--- config.mk ---
export PLATFORM = ihp-sg13g2
export DESIGN_NAME = mult_tile_sequencer
export DESIGN_NICKNAME = d
export VERILOG_FILES = /design/src/rtl/mult_tile_sequencer.sv
export SDC_FILE = /design/constraint.sdc
export NUM_CORES = 1
export LEC_CHECK = 0
export BUFFER_PORTS_ARGS = -buffer_cell sg13g2_buf_2
export CORE_ASPECT_RATIO = 0.5
export CORE_MARGIN = 30
export CORE_UTILIZATION = 55
export DETAILED_ROUTE_END_ITERATION = 6
export GPL_ROUTABILITY_DRIVEN = 1
export PLACE_DENSITY = 0.76
export SLEW_MARGIN = 15
export SYNTH_ARGS = -nofsm -noshare
export SYNTH_HDL_FRONTEND = slang
export SYNTH_SLANG_ARGS = --single-unit
--- constraint.sdc ---
create_clock -name clk -period 3.4 [get_ports clk]
set_clock_uncertainty 0.1 [all_clocks]
set_input_delay 0.68 -clock clk [delete_from_list [all_inputs] [get_ports clk]]
set_output_delay 0.68 -clock clk [all_outputs]
set_load 0.05 [all_outputs]
--- src/rtl/mult_tile_sequencer.sv ---
`default_nettype none
// ============================================================================
// Module      : mult_tile_sequencer
// Description : Sequential WIDTH x WIDTH unsigned multiplier controller that
//               time-shares one external 2x2 multiplier tile over every
//               (a-digit, b-digit) pair and accumulates the shifted partial
//               products. Valid/ready handshakes on operand and result sides.
// Revision    : 1.0 - initial release
// ============================================================================
module mult_tile_sequencer #(
    parameter int WIDTH = 8            // operand width, even and >= 2
) (
    input  logic                 clk,
    input  logic                 rst,
    input  logic                 in_valid,
    output logic                 in_ready,
    input  logic [WIDTH-1:0]     a,
    input  logic [WIDTH-1:0]     b,
    output logic                 out_valid,
    input  logic                 out_ready,
    output logic [2*WIDTH-1:0]   product,
    output logic                 busy,
    output logic [1:0]           tile_a,
    output logic [1:0]           tile_b,
    input  logic [3:0]           tile_p
);

    // Digit count, product width, digit-index width and shift-amount width.
    localparam int D_DIGITS = WIDTH / 2;
    localparam int PW       = 2 * WIDTH;
    localparam int IW       = (D_DIGITS > 1) ? $clog2(D_DIGITS) : 1;
    localparam int SW       = $clog2(PW) + 1;

    localparam logic [IW-1:0] C_LAST_DIGIT = IW'(D_DIGITS - 1);

    typedef enum logic [1:0] {
        S_IDLE = 2'd0,
        S_RUN  = 2'd1,
        S_DONE = 2'd2
    } state_t;

    state_t            state_q, state_d;

    // Step counter k is kept as its two coordinates: i (a digit, outer) and
    // j (b digit, inner), so k = i*D + j without needing a divider.
    logic [IW-1:0]     i_q, i_d;
    logic [IW-1:0]     j_q, j_d;
    logic [WIDTH-1:0]  a_q, a_d;
    logic [WIDTH-1:0]  b_q, b_d;
    logic [PW-1:0]     acc_q, acc_d;
    logic [PW-1:0]     product_q, product_d;

    logic              w_last_step;
    logic              w_last_j;
    logic [SW-1:0]     w_shift;
    logic [PW-1:0]     w_partial;
    logic [PW-1:0]     w_acc_sum;

    // Digits are presented to the tile only while stepping; zero otherwise.
    always_comb begin
        tile_a = 2'b00;
        tile_b = 2'b00;
        if (state_q == S_RUN) begin
            tile_a = a_q[2*i_q +: 2];
            tile_b = b_q[2*j_q +: 2];
        end
    end

    // Partial product weighted by 4^(i+j), plus the running sum.
    always_comb begin
        w_shift     = SW'(i_q) + SW'(j_q);
        w_partial   = PW'(tile_p) << {w_shift, 1'b0};
        w_acc_sum   = acc_q + w_partial;
        w_last_j    = (j_q == C_LAST_DIGIT);
        w_last_step = (i_q == C_LAST_DIGIT) && w_last_j;
    end

    // Next-state and datapath update for the IDLE -> RUN -> DONE sequence.
    always_comb begin
        state_d   = state_q;
        a_d       = a_q;
        b_d       = b_q;
        acc_d     = acc_q;
        i_d       = i_q;
        j_d       = j_q;
        product_d = product_q;
        case (state_q)
            S_IDLE: begin
                if (in_valid) begin
                    a_d     = a;
                    b_d     = b;
                    acc_d   = '0;
                    i_d     = '0;
                    j_d     = '0;
                    state_d = S_RUN;
                end
            end
            S_RUN: begin
                acc_d = w_acc_sum;
                if (w_last_step) begin
                    // Final step: publish the completed sum and rewind k.
                    product_d = w_acc_sum;
                    i_d       = '0;
                    j_d       = '0;
                    state_d   = S_DONE;
                end else if (w_last_j) begin
                    j_d = '0;
                    i_d = i_q + IW'(1);
                end else begin
                    j_d = j_q + IW'(1);
                end
            end
            S_DONE: begin
                if (out_ready) begin
                    state_d = S_IDLE;
                end
            end
            default: begin
                state_d = S_IDLE;
            end
        endcase
    end

    // State register.
    always_ff @(posedge clk) begin
        if (rst) begin
            state_q <= S_IDLE;
        end else begin
            state_q <= state_d;
        end
    end

    // Datapath registers: captured operands, accumulator, digit indices, result.
    always_ff @(posedge clk) begin
        if (rst) begin
            a_q       <= '0;
            b_q       <= '0;
            acc_q     <= '0;
            i_q       <= '0;
            j_q       <= '0;
            product_q <= '0;
        end else begin
            a_q       <= a_d;
            b_q       <= b_d;
            acc_q     <= acc_d;
            i_q       <= i_d;
            j_q       <= j_d;
            product_q <= product_d;
        end
    end

    // Handshake and status outputs; in_ready is held low while reset is applied.
    assign in_ready  = (state_q == S_IDLE) && !rst;
    assign busy      = (state_q != S_IDLE);
    assign out_valid = (state_q == S_DONE);
    assign product   = product_q;

endmodule
`default_nettype wire

**Yosys cells after proc, flatten, opt, wreduce, memory -nomap -nowiden**

Index checks and enable logic that the tools add are counted.

- Mux-type cells: 15
- Shift operators: 3
- $add $sub $neg: 4
- Reduce and logical (&&, ||, !) cells: 11
- Equal/unequal tests: 8

Operators by type and width:

| operator | count |
|---|---|
| 16-bit one-hot mux with 2 select lines | 1 |
| 2-bit two-way mux | 10 |
| 16-bit adder | 1 |
| 16-bit two-way mux | 1 |
| 8-bit by 4-bit variable part select with 2-bit output | 2 |
| 4-bit by 4-bit left shift with 16-bit output | 1 |
| 2-bit one-hot mux with 2 select lines | 2 |
| 2-bit == test (second input constant) | 3 |
| 2-bit one-hot mux with 3 select lines | 1 |
| 2-bit AND reduction | 3 |
| 3-bit AND reduction | 2 |
| 2-bit by 1-bit adder with 2-bit output (second input constant) | 2 |
| 2-bit != test (second input constant) | 2 |
| 2-bit nonzero test | 2 |
| 2-bit by 2-bit adder with 3-bit output | 1 |
| 3-bit != test (second input constant) | 1 |
| 2-bit by 1-bit == test with 1-bit output (second input constant) | 1 |
| 1-bit logical AND | 2 |
| 2-bit logical NOT | 1 |
| 2-bit by 1-bit != test with 1-bit output (second input constant) | 1 |
| 1-bit logical NOT | 1 |

- Bits of input ports: 24
- Word-level logic and storage cells: 48
- Flip-flop bits (word level): 54

**Logic depth before layout (Yosys ltp)**

Gate-level depths: netlist (run 1).

- Depth after elaboration: 4
- Mapped depth: 16
- Depth with buffers taken out: 12

**Worst setup path before layout (run 1)**

OpenSTA, ideal clock, no wires.

- Kind: input to register
- From: in tile_p[2]
- To: reg product_q[14] (netlist: product[14])
- Buffers on the path: 2
- Library setup time: 0.124 ns
- Data arrival time: 2.362 ns
- Setup slack: 0.814 ns
- Stages: 14
- Cells stage by stage: buf_4 mux2_2 mux2_2 o21ai_1 a21oi_1 o21ai_1 nand3_1 a221oi_1 buf_4 a21oi_2 nor4_2 xnor2_1 nand2_2 a21oi_2

- Longest elaborated chain between the ends: 2

RTL lines:

| item | line | RTL |
|---|---|---|
| start, declared | 25 | `input logic [3:0] tile_p` |
| 4-bit by 4-bit left shift with 16-bit output | 72 | `w_partial = PW'(tile_p) << {w_shift, 1'b0};` |
| 16-bit adder | 73 | `w_acc_sum = acc_q + w_partial;` |
| end signal, assigned | 148 | `product_q <= product_d;` |
| end, declared | 51 | `logic [PW-1:0] product_q, product_d;` |

No other way between the ends.
A chain may end at the register's enable or synchronous reset.

**Final worst setup path (run 1)**

- From: in tile_p[1]
- To: reg product_q[14] (netlist: product[14])

Same word-level chain as after synthesis.

==> impl_metrics.csv, run 1 <==
group,metric,value,unit
logic_synthesis,ys.flop_type,"dfrbpq_1",
routing,drc,0,
sta,tightest_slew,0.372,ns
worst_setup_path,required,3.36,ns
logic_synthesis,synth_area,7170,sq um
global_route,grt_pass1_wl,22600,um
finish,drive_above_1_share,10.4,%
worst_setup_path,r2r_cells,15,
clock_tree,htreeDepth,3,
clock_tree,clkSinkCount,54,
sta,whs,0.197,ns
clock_tree,cts_made_buffers,9,
clock_tree,cts_root_buffer,"buf_8",
worst_setup_path,rrSetupSlack,0.83,ns
floorplanning,dieArea,31200,sq um
logic_synthesis,avgSynthCellArea,13.7,sq um
clock_tree,cts_max_path_buffers,2,
global_route,grt_max_degree,9,
logic_synthesis,ys_ff_latch,54,
worst_setup_path,path_class,"primary input to flop",
global_route,grtUsageTotal,6.07,%
clock_tree,cts_tree,"built",
global_route,grt_overflow,0,
worst_setup_path,r2r_start,"j_q[1]",
global_route,antenna_found_initial,0,
floorplanning,die_y,141,um
floorplanning,fp.dieW,221,um
min_path,hold_path_startpoint,"a_q[2]",
floorplanning,start_util,56.2,%
logic_synthesis,synth_cells,524,
routing,post_drt_wl_per_cell,22.3,um
power,leakage,321,nW
routing,drt_iter0_drc,247,
placement,numPortBuffers,46,
sta,fin_setup_tns,0,ns
worst_setup_path,cp_max_fo,8,
sta,drv_fanout,0,
sta,finalCritPeriodShare,79.9,%
run,drv_cap,0,
worst_setup_path,crit_arrival,2.67,ns
routing,vias,3682,
worst_setup_path,timing.rr.end,"product[14]",
routing,vias_per_cell,5.86,
logic_synthesis,synthDistinctLibCells,36,
logic_synthesis,yosysWarnings,1,
floorplanning,core_area,12800,sq um
finish,syn2layout_area_growth,12.8,%
power,pwr_density_cell,169,nW/um^2
global_route,grt_pass1_vias,3693,
min_path,worstHoldEndpoint,"a_q[2]",
floorplanning,rows,21,
min_path,worst_hold_path_type,"flop to flop",
finish,num-nets-final,652,
logic_synthesis,ys_seq_area_share,36.9,%
worst_setup_path,setup.worst_path.start_class,"primary input",
min_path,hold_depth,2,
floorplanning,n_tap_cell,0,
clock_tree,path_clk_slew,0.03,ns
routing,dr.pass1.iters,4,
clock_tree,cts_setup_buffers,0,
floorplanning,boundaryPins,47,
clock_tree,post_cts_resized,0,
sta,setup_violations,0,
worst_setup_path,end_kind,"flop",
clock_tree,worstSkewPairLatency,0.18,ns
clock_tree,cts.hold.buffers_added,0,
sta,timing.fmax,368,MHz
finish,antenna_cells,0,
sta,rsz0062_at_grt,"no",
routing,drtAntennaViolNets,0,
placement,finalWeightedCongestion,0.514,
sta,finalCriticalPeriod,2.72,ns
placement,hpwlAfterDp,11600,um
sta,drv_slew,0,
sta,hold_viol_final,0,
sta,relSlewSlack,85.2,%
power,vdd_drop_max,0.00237,V
run_status,outcome,"finished, final reports clean",
routing,routed_wl,14000,um
critical path: stages:
cell and delay (ns):
buf_2 0.07, buf_1 0.13, and2_1 0.14, a22oi_1 0.14
a21oi_1 0.12, nor4_1 0.17, a21o_1 0.12, nand3_1 0.17
a221oi_1 0.18, buf_1 0.21, a21oi_2 0.06, nor4_2 0.20
xnor2_1 0.14, nand2_2 0.07, a21oi_2 0.06
metrics by stage:
step                area (sq um)  power, mW  util (%)  std cells  setup WS [ns]
finish                      8090       1.37      63.4        628          0.683
global route                8090       1.41      63.4        628          0.497
CTS                         8090       1.38      63.4        628          0.728
detailed placement          7870       1.03      61.6        617          0.536
global placement            7870       1.02      61.6        617          0.595
floorplan                   7560      0.992         -        577          0.814
state kept, by name, summed over array words and instances, names as in the netlist:
register / count
state_q: 2
a_q: 8
j_q: 2
b_q: 8
product: 16
i_q: 2
acc_q: 16
final cells by class:
type,count,area [sq um]
fillers,715,4670
multi-input cells,410,4060
flip-flops and latches,54,2650
repair buffers,84,693
tie cells,54,392
clock buffers,9,212
inverters,15,81.6
clock inverters,2,10.9
worst max-delay path by stage:
stage | from | to
2_1_floorplan | tile_p[2] | product[14]
3_3_place_gp | tile_p[1] | product[14]
3_5_place_dp | tile_p[1] | product[14]
4_1_cts | tile_p[1] | product[14]
5_1_grt | tile_p[1] | acc_q[14]
6_report | tile_p[1] | product[14]
power by group:
group,internal [mW],switching [mW]
Combinational,0.0496,0.0816
Sequential,0.881,0.00855
Clock,0.197,0.148
Total,1.13,0.238
cell families after synthesis:
kind of cell,Yosys count,share of synthesized area [%]
and+or+nand+nor,253,29.8
AOI/OAI and AO/OA,118,17.0
buffers and inverters,59,6.48
DFF,54,36.9
xor gates and xnor gates,25,5.06
muxes,14,4.71
other,1,0.101
per-layer routing:
metal | GRT usage (%) | vias up | wire length [um] | part of all wire (%)
Metal1 | - | 1990 | - | -
Metal2 | 14.3 | 1624 | 7270 | 52
Metal3 | 10.4 | 68 | 6450 | 46
Metal4 | 0 | 0 | 265 | 1.9
Metal5 | 0 | - | 0 | 0
placed cells by master, fill, tap and decap left out, drive strengths merged:
cell / netlist / layout
a21o: 19 / 19
a21oi: 53 / 53
a221oi: 5 / 5
a22oi: 16 / 16
and2: 21 / 21
and3: 7 / 7
buf: 44 / 93
dfrbpq: 54 / 54
inv: 15 / 17
mux2: 10 / 10
mux4: 4 / 4
nand2: 75 / 75
nand2b: 6 / 6
nand3: 22 / 22
nand3b: 6 / 6
nand4: 5 / 5
nor2: 70 / 70
nor2b: 8 / 8
nor3: 21 / 21
nor4: 5 / 5
o21ai: 25 / 25
or2: 4 / 4
or3: 1 / 1
or4: 2 / 2
tiehi: 1 / 54
xnor2: 18 / 18
xor2: 7 / 7
synthesized netlist by cell type, types with 15 or more instances:
| master | instances | area (sq um) |
|---|---|---|
| inv_1 | 15 | 81.6 |
| a22oi_1 | 16 | 174 |
| nand2_1 | 74 | 537 |
| and2_1 | 21 | 191 |
| dfrbpq_1 | 54 | 2650 |
| o21ai_1 | 25 | 227 |
| buf_1 | 32 | 232 |
| a21o_1 | 19 | 241 |
| nor2_1 | 69 | 501 |
| nor3_1 | 20 | 181 |
| xnor2_1 | 18 | 261 |
| nand3_1 | 22 | 200 |
| a21oi_1 | 49 | 445 |
(Power assumes the default switching activity.)
==> run 2, diff against run 1 <==
Clock period 3.4 ns to 2.6 ns, I/O delays scaled along.
==> impl_metrics.csv, run 2 (synthesis results as in run 1) <==
group,metric,value,unit
finish,syn2layout_area_growth,13.3,%
global_route,grt_max_degree,9,
finish,num-nets-final,656,
routing,vias,3726,
placement,dp_slack,0.0639,ns
sta,timing.fmax,424,MHz
clock_tree,htreeDepth,3,
global_route,grt_overflow,0,
worst_setup_path,path_class,"primary input to flop",
global_route,grtUsageTotal,6.18,%
clock_tree,cts_setup_buffers,0,
finish,final_cell_mix,"nand2_1 (74), nor2_1 (68), dfrbpq_1 (54), tiehi (54)",
sta,finalCritPeriodShare,90.6,%
finish,drive_above_1_share,10.9,%
power,pwr_density_cell,220,nW/um^2
sta,drv_fanout,0,
power,leakage,323,nW
placement,hpwlAfterDp,11500,um
sta,tightest_slew,0.342,ns
sta,hold_viol_final,0,
power,comb_power_share,9.7,%
floorplanning,boundaryPins,47,
floorplanning,rows,21,
worst_setup_path,setup.worst_path.start_class,"primary input",
global_route,grt_pass1_vias,3827,
finish,fill_cells,690,
power,netSwitchingFraction,17.6,%
min_path,worst_hold_path_type,"flop to flop",
sta,worst_slack,0.243,ns
power,internal-power,1.47,mW
run,drv_cap,0,
floorplanning,core_area,12800,sq um
floorplanning,fp.dieW,221,um
clock_tree,cts_root_buffer,"buf_8",
power,p_switching,315,uW
worst_setup_path,crit_chain,"buf_2 -> mux2_2 -> mux2_2 -> o21ai_1 -> a21oi_1 -> o21ai_1 -> nand3_1 -> a221oi_1 -> buf_2 -> a21oi_2 -> nor4_2 -> xnor2_1 -> nand2_2 -> a21oi_2",
power,vdd_drop_max,0.00404,V
global_route,antenna_found_initial,0,
run_status,outcome,"finished, final reports clean",
clock_tree,cts.hold.buffers_added,0,
sta,rsz0062_at_grt,"no",
sta,finalCriticalPeriod,2.36,ns
routing,vias_per_cell,5.90,
clock_tree,cts_made_buffers,9,
worst_setup_path,end_kind,"flop",
floorplanning,die_y,141,um
worst_setup_path,max_stage_delay,0.19,ns
clock_tree,post_cts_resized,0,
routing,routed_wl,14100,um
power,clock_power_share,25.3,%
finish,mostFrequentLayoutCell,"nand2_1",
sta,fin_setup_tns,0,ns
sta,drv_slew,0,
global_route,grt_pass1_wl,23000,um
worst_setup_path,cp_max_fo,8,
clock_tree,cts_max_path_buffers,2,
routing,drt_iter0_drc,266,
worst_setup_path,crit_arrival,2.31,ns
sta,whs,0.197,ns
floorplanning,dieArea,31200,sq um
routing,drtAntennaViolNets,0,
clock_tree,path_clk_slew,0.03,ns
placement,numPortBuffers,46,
worst_setup_path,slowest_stage,"o21ai_1",
routing,post_drt_wl_per_cell,22.4,um
routing,drc,0,
floorplanning,n_tap_cell,0,
power,p_seq_share,65.0,%
clock_tree,worstSkewPairLatency,0.17,ns
worst_setup_path,required,2.55,ns
placement,finalWeightedCongestion,0.518,
sta,setup_violations,0,
sta,relSlewSlack,86.4,%
finish,antenna_cells,0,
routing,dr.pass1.iters,4,
floorplanning,start_util,56.2,%
clock_tree,cts_tree,"built",
clock_tree,clkSinkCount,54,
==> run 2: cell count changes in the layout (fill, tap and decap cells not counted), sizes merged <==
cell,previous run,this run
buf,93,97
==> run 2: path summary, 6_finish.rpt <==
kind,start,end,slack [ns],depth (start not counted)
worst min-delay path,a_q[3],a_q[3],0.20,2
worst min register to register,a_q[3],a_q[3],0.20,2
worst max register to register,i_q[0],product[13],0.32,14
worst max-delay path,tile_p[0],product[14],0.24,14
==> run 2: area by class of cell <==
type / count / area [sq um] / share of cell area [%]
multi-input combinational: 410 / 4060 / 49.9
sequential: 54 / 2650 / 32.5
timing repair buffer: 88 / 728 / 8.95
tie: 54 / 392 / 4.82
clock buffer: 9 / 212 / 2.61
inverter: 15 / 81.6 / 1.00
clock inverter: 2 / 10.9 / 0.134
==> run 2: critical path: cells and delay by family <==
kind,cells,cell delay (ns)
buffers and inverters,2,0.25
AND/OR/NAND/NOR,3,0.38
multiplexers,2,0.33
XOR/XNOR,1,0.14
AO/OA/AOI/OAI,6,0.68
==> run 2: per-stage QoR <==
stage,util [%],power [mW],instance area (sq um),cells
2_1_floorplan,-,1.30,7560,577
3_3_place_gp,61.9,1.34,7900,621
3_5_place_dp,61.9,1.34,7900,621
4_1_cts,63.7,1.80,8120,632
5_1_grt,63.7,1.85,8130,632
6_report,63.7,1.79,8130,632
==> run 2: power by group through the flow <==
| stage | combinational (mW) | clock [mW] | sequential [mW] |
|---|---|---|---|
| 2_1_floorplan | 0.130 | 0 | 1.17 |
| 3_3_place_gp | 0.168 | 0 | 1.17 |
| 3_5_place_dp | 0.170 | 0 | 1.17 |
| 4_1_cts | 0.171 | 0.470 | 1.16 |
| 5_1_grt | 0.193 | 0.492 | 1.16 |
| 6_report | 0.173 | 0.454 | 1.16 |
==> run 2: per-layer routing <==
| layer | part of all wire, % | wire length, um | global-route usage (%) |
|---|---|---|---|
| Metal2 | 50 | 7000 | 14.5 |
| Metal5 | 0 | 0 | 0 |
| Metal4 | 4.3 | 606 | 0 |
| Metal3 | 46 | 6520 | 10.6 |
==> run 3, diff against run 2 <==
Settings changed: CORE_ASPECT_RATIO 0.5 to default.
==> impl_metrics.csv, run 3 (synthesis results as in run 1) <==
group,metric,value,unit
worst_setup_path,setup.worst_path.start_class,"flop",
worst_setup_path,slowest_stage,"nor4_1",
global_route,grt_max_degree,9,
floorplanning,die_y,174,um
worst_setup_path,crit_path_start,"j_q[1]",
sta,hold_viol_final,0,
sta,drv_fanout,0,
placement,dpl.cell_count,625,
clock_tree,cts_root_buffer,"buf_4",
min_path,hold_depth,2,
placement,finalWeightedCongestion,0.503,
placement,numPortBuffers,46,
clock_tree,clkSinkCount,54,
finish,num-nets-final,660,
sta,fin_setup_tns,0,ns
routing,metal3WireLength,6120,um
clock_tree,cts_setup_buffers,0,
power,leakage,330,nW
floorplanning,dieArea,30300,sq um
worst_setup_path,end_kind,"flop",
sta,finalCritPeriodShare,95.2,%
clock_tree,htreeDepth,3,
routing,metal4_length,759,um
finish,antenna_cells,0,
floorplanning,rows,30,
worst_setup_path,rrSetupSlack,0.12,ns
clock_tree,cts_max_path_buffers,2,
run,drv_cap,0,
power,vdd_drop_max,0.00377,V
sta,drv_slew,0,
routing,post_drt_wl_per_cell,23.7,um
global_route,grt_pass1_wl,24000,um
sta,whs,0.206,ns
routing,drc,0,
worst_setup_path,r2r_start,"j_q[1]",
worst_setup_path,timing.rr.end,"product[13]",
sta,relSlewSlack,82.6,%
clock_tree,worstSkewPairLatency,0.25,ns
worst_setup_path,path_class,"flop to flop",
sta,setup_violations,0,
routing,drt_iter0_drc,277,
sta,rsz0062_at_grt,"no",
worst_setup_path,critical_path_buf_inv_count,2,
sta,finalCriticalPeriod,2.48,ns
clock_tree,cts_made_buffers,9,
routing,vias,3874,
worst_setup_path,r2r_cells,14,
sta,timing.fmax,404,MHz
sta,tightest_slew,0.435,ns
min_path,hold_path_startpoint,"product[8]",
global_route,grt_pass1_vias,3841,
routing,routed_wl,15100,um
clock_tree,cts.hold.buffers_added,0,
worst_setup_path,cp_max_fo,8,
worst_setup_path,cpLargestDelayFamily,"simple AND/OR/NAND/NOR gates",
power,pwr_density_cell,205,nW/um^2
worst_setup_path,crit_arrival,2.51,ns
floorplanning,core_area,12900,sq um
finish,fin_cells,636,
clock_tree,post_cts_resized,0,
finish,final_cell_mix,"nand2_1 (74), nor2_1 (69), dfrbpq_1 (54), tiehi (54)",
min_path,worst_hold_path_type,"flop to flop",
floorplanning,n_tap_cell,0,
run_status,outcome,"finished, final reports clean",
worst_setup_path,max_stage_delay,0.23,ns
routing,vias_per_cell,6.09,
finish,syn2layout_area_growth,12.5,%
global_route,antenna_found_initial,0,
routing,metal2_length,8190,um
worst_setup_path,required,2.63,ns
worst_setup_path,crit_chain,"buf_1 -> nor2_2 -> nor2_1 -> a21o_1 -> nand3b_1 -> and3_1 -> nor4_1 -> a221oi_1 -> buf_2 -> o21ai_1 -> nand2_1 -> xnor2_1 -> nand4_1 -> nand3_1",
routing,dr.pass1.iters,5,
routing,drtAntennaViolNets,0,
floorplanning,fp.dieW,174,um
finish,mostFrequentLayoutCell,"nand2_1",
clock_tree,path_clk_slew,0.06,ns
finish,final_util,62.6,%
min_path,worstHoldEndpoint,"product[8]",
floorplanning,boundaryPins,47,
floorplanning,start_util,55.6,%
placement,hpwlAfterDp,12300,um
global_route,grt_overflow,0,
global_route,grtUsageTotal,6.67,%
clock_tree,cts_tree,"built",
finish,drive_above_1_share,10.7,%
## run 3: worst max-delay path by stage
stage | to | slack (ns) | depth (start not counted)
final | product[13] | 0.12 | 14
after global routing | product[13] | 0.02 | 14
after CTS | product[13] | 0.14 | 14
after detailed placement | product[13] | -0.01 | 14
after global placement | product[13] | 0.08 | 14
after floorplan | product[14] | 0.17 | 14
## run 3: metal layers
metal | part of all wire, % | up-vias | track usage, %
Metal1 | - | 1998 | -
Metal2 | 54 | 1731 | 17.6
Metal3 | 41 | 145 | 9.83
Metal5 | 0 | - | 0
Metal4 | 5.0 | 0 | 0.160
## run 3: stage by stage
step           setup slack [ns]  instance area, sq um  power, mW
2_1_floorplan             0.174                  7560       1.30
3_3_place_gp             0.0793                  7930       1.34
3_5_place_dp            -0.0146                  7930       1.35
4_1_cts                   0.144                  8070       1.66
5_1_grt                  0.0182                  8070       1.71
6_report                  0.124                  8070       1.65
## run 3: layout make-up
cell class	instances	area, sq um
repair buffers	92	757
inverters	15	81.6
clock inverters	2	10.9
clock buffers	9	131
tie cells	54	392
multi-input cells	410	4060
fillers	716	4830
flip-flops and latches	54	2650
## run 3: power by group
group	switching [mW]	internal (mW)	total [mW]
clock network	0.188	0.130	0.318
registers	0.0120	1.15	1.16
logic	0.111	0.0663	0.177
## run 3: worst reg2reg max path, stage delays in order, from the launching register on
cell and delay [ns]:
dfrbpq_1 0.20, buf_1 0.17, nor2_2 0.12, nor2_1 0.21, a21o_1 0.22, nand3b_1 0.14
and3_1 0.12, nor4_1 0.23, a221oi_1 0.09, buf_2 0.15, o21ai_1 0.12, nand2_1 0.14
xnor2_1 0.14, nand4_1 0.14, nand3_1 0.07
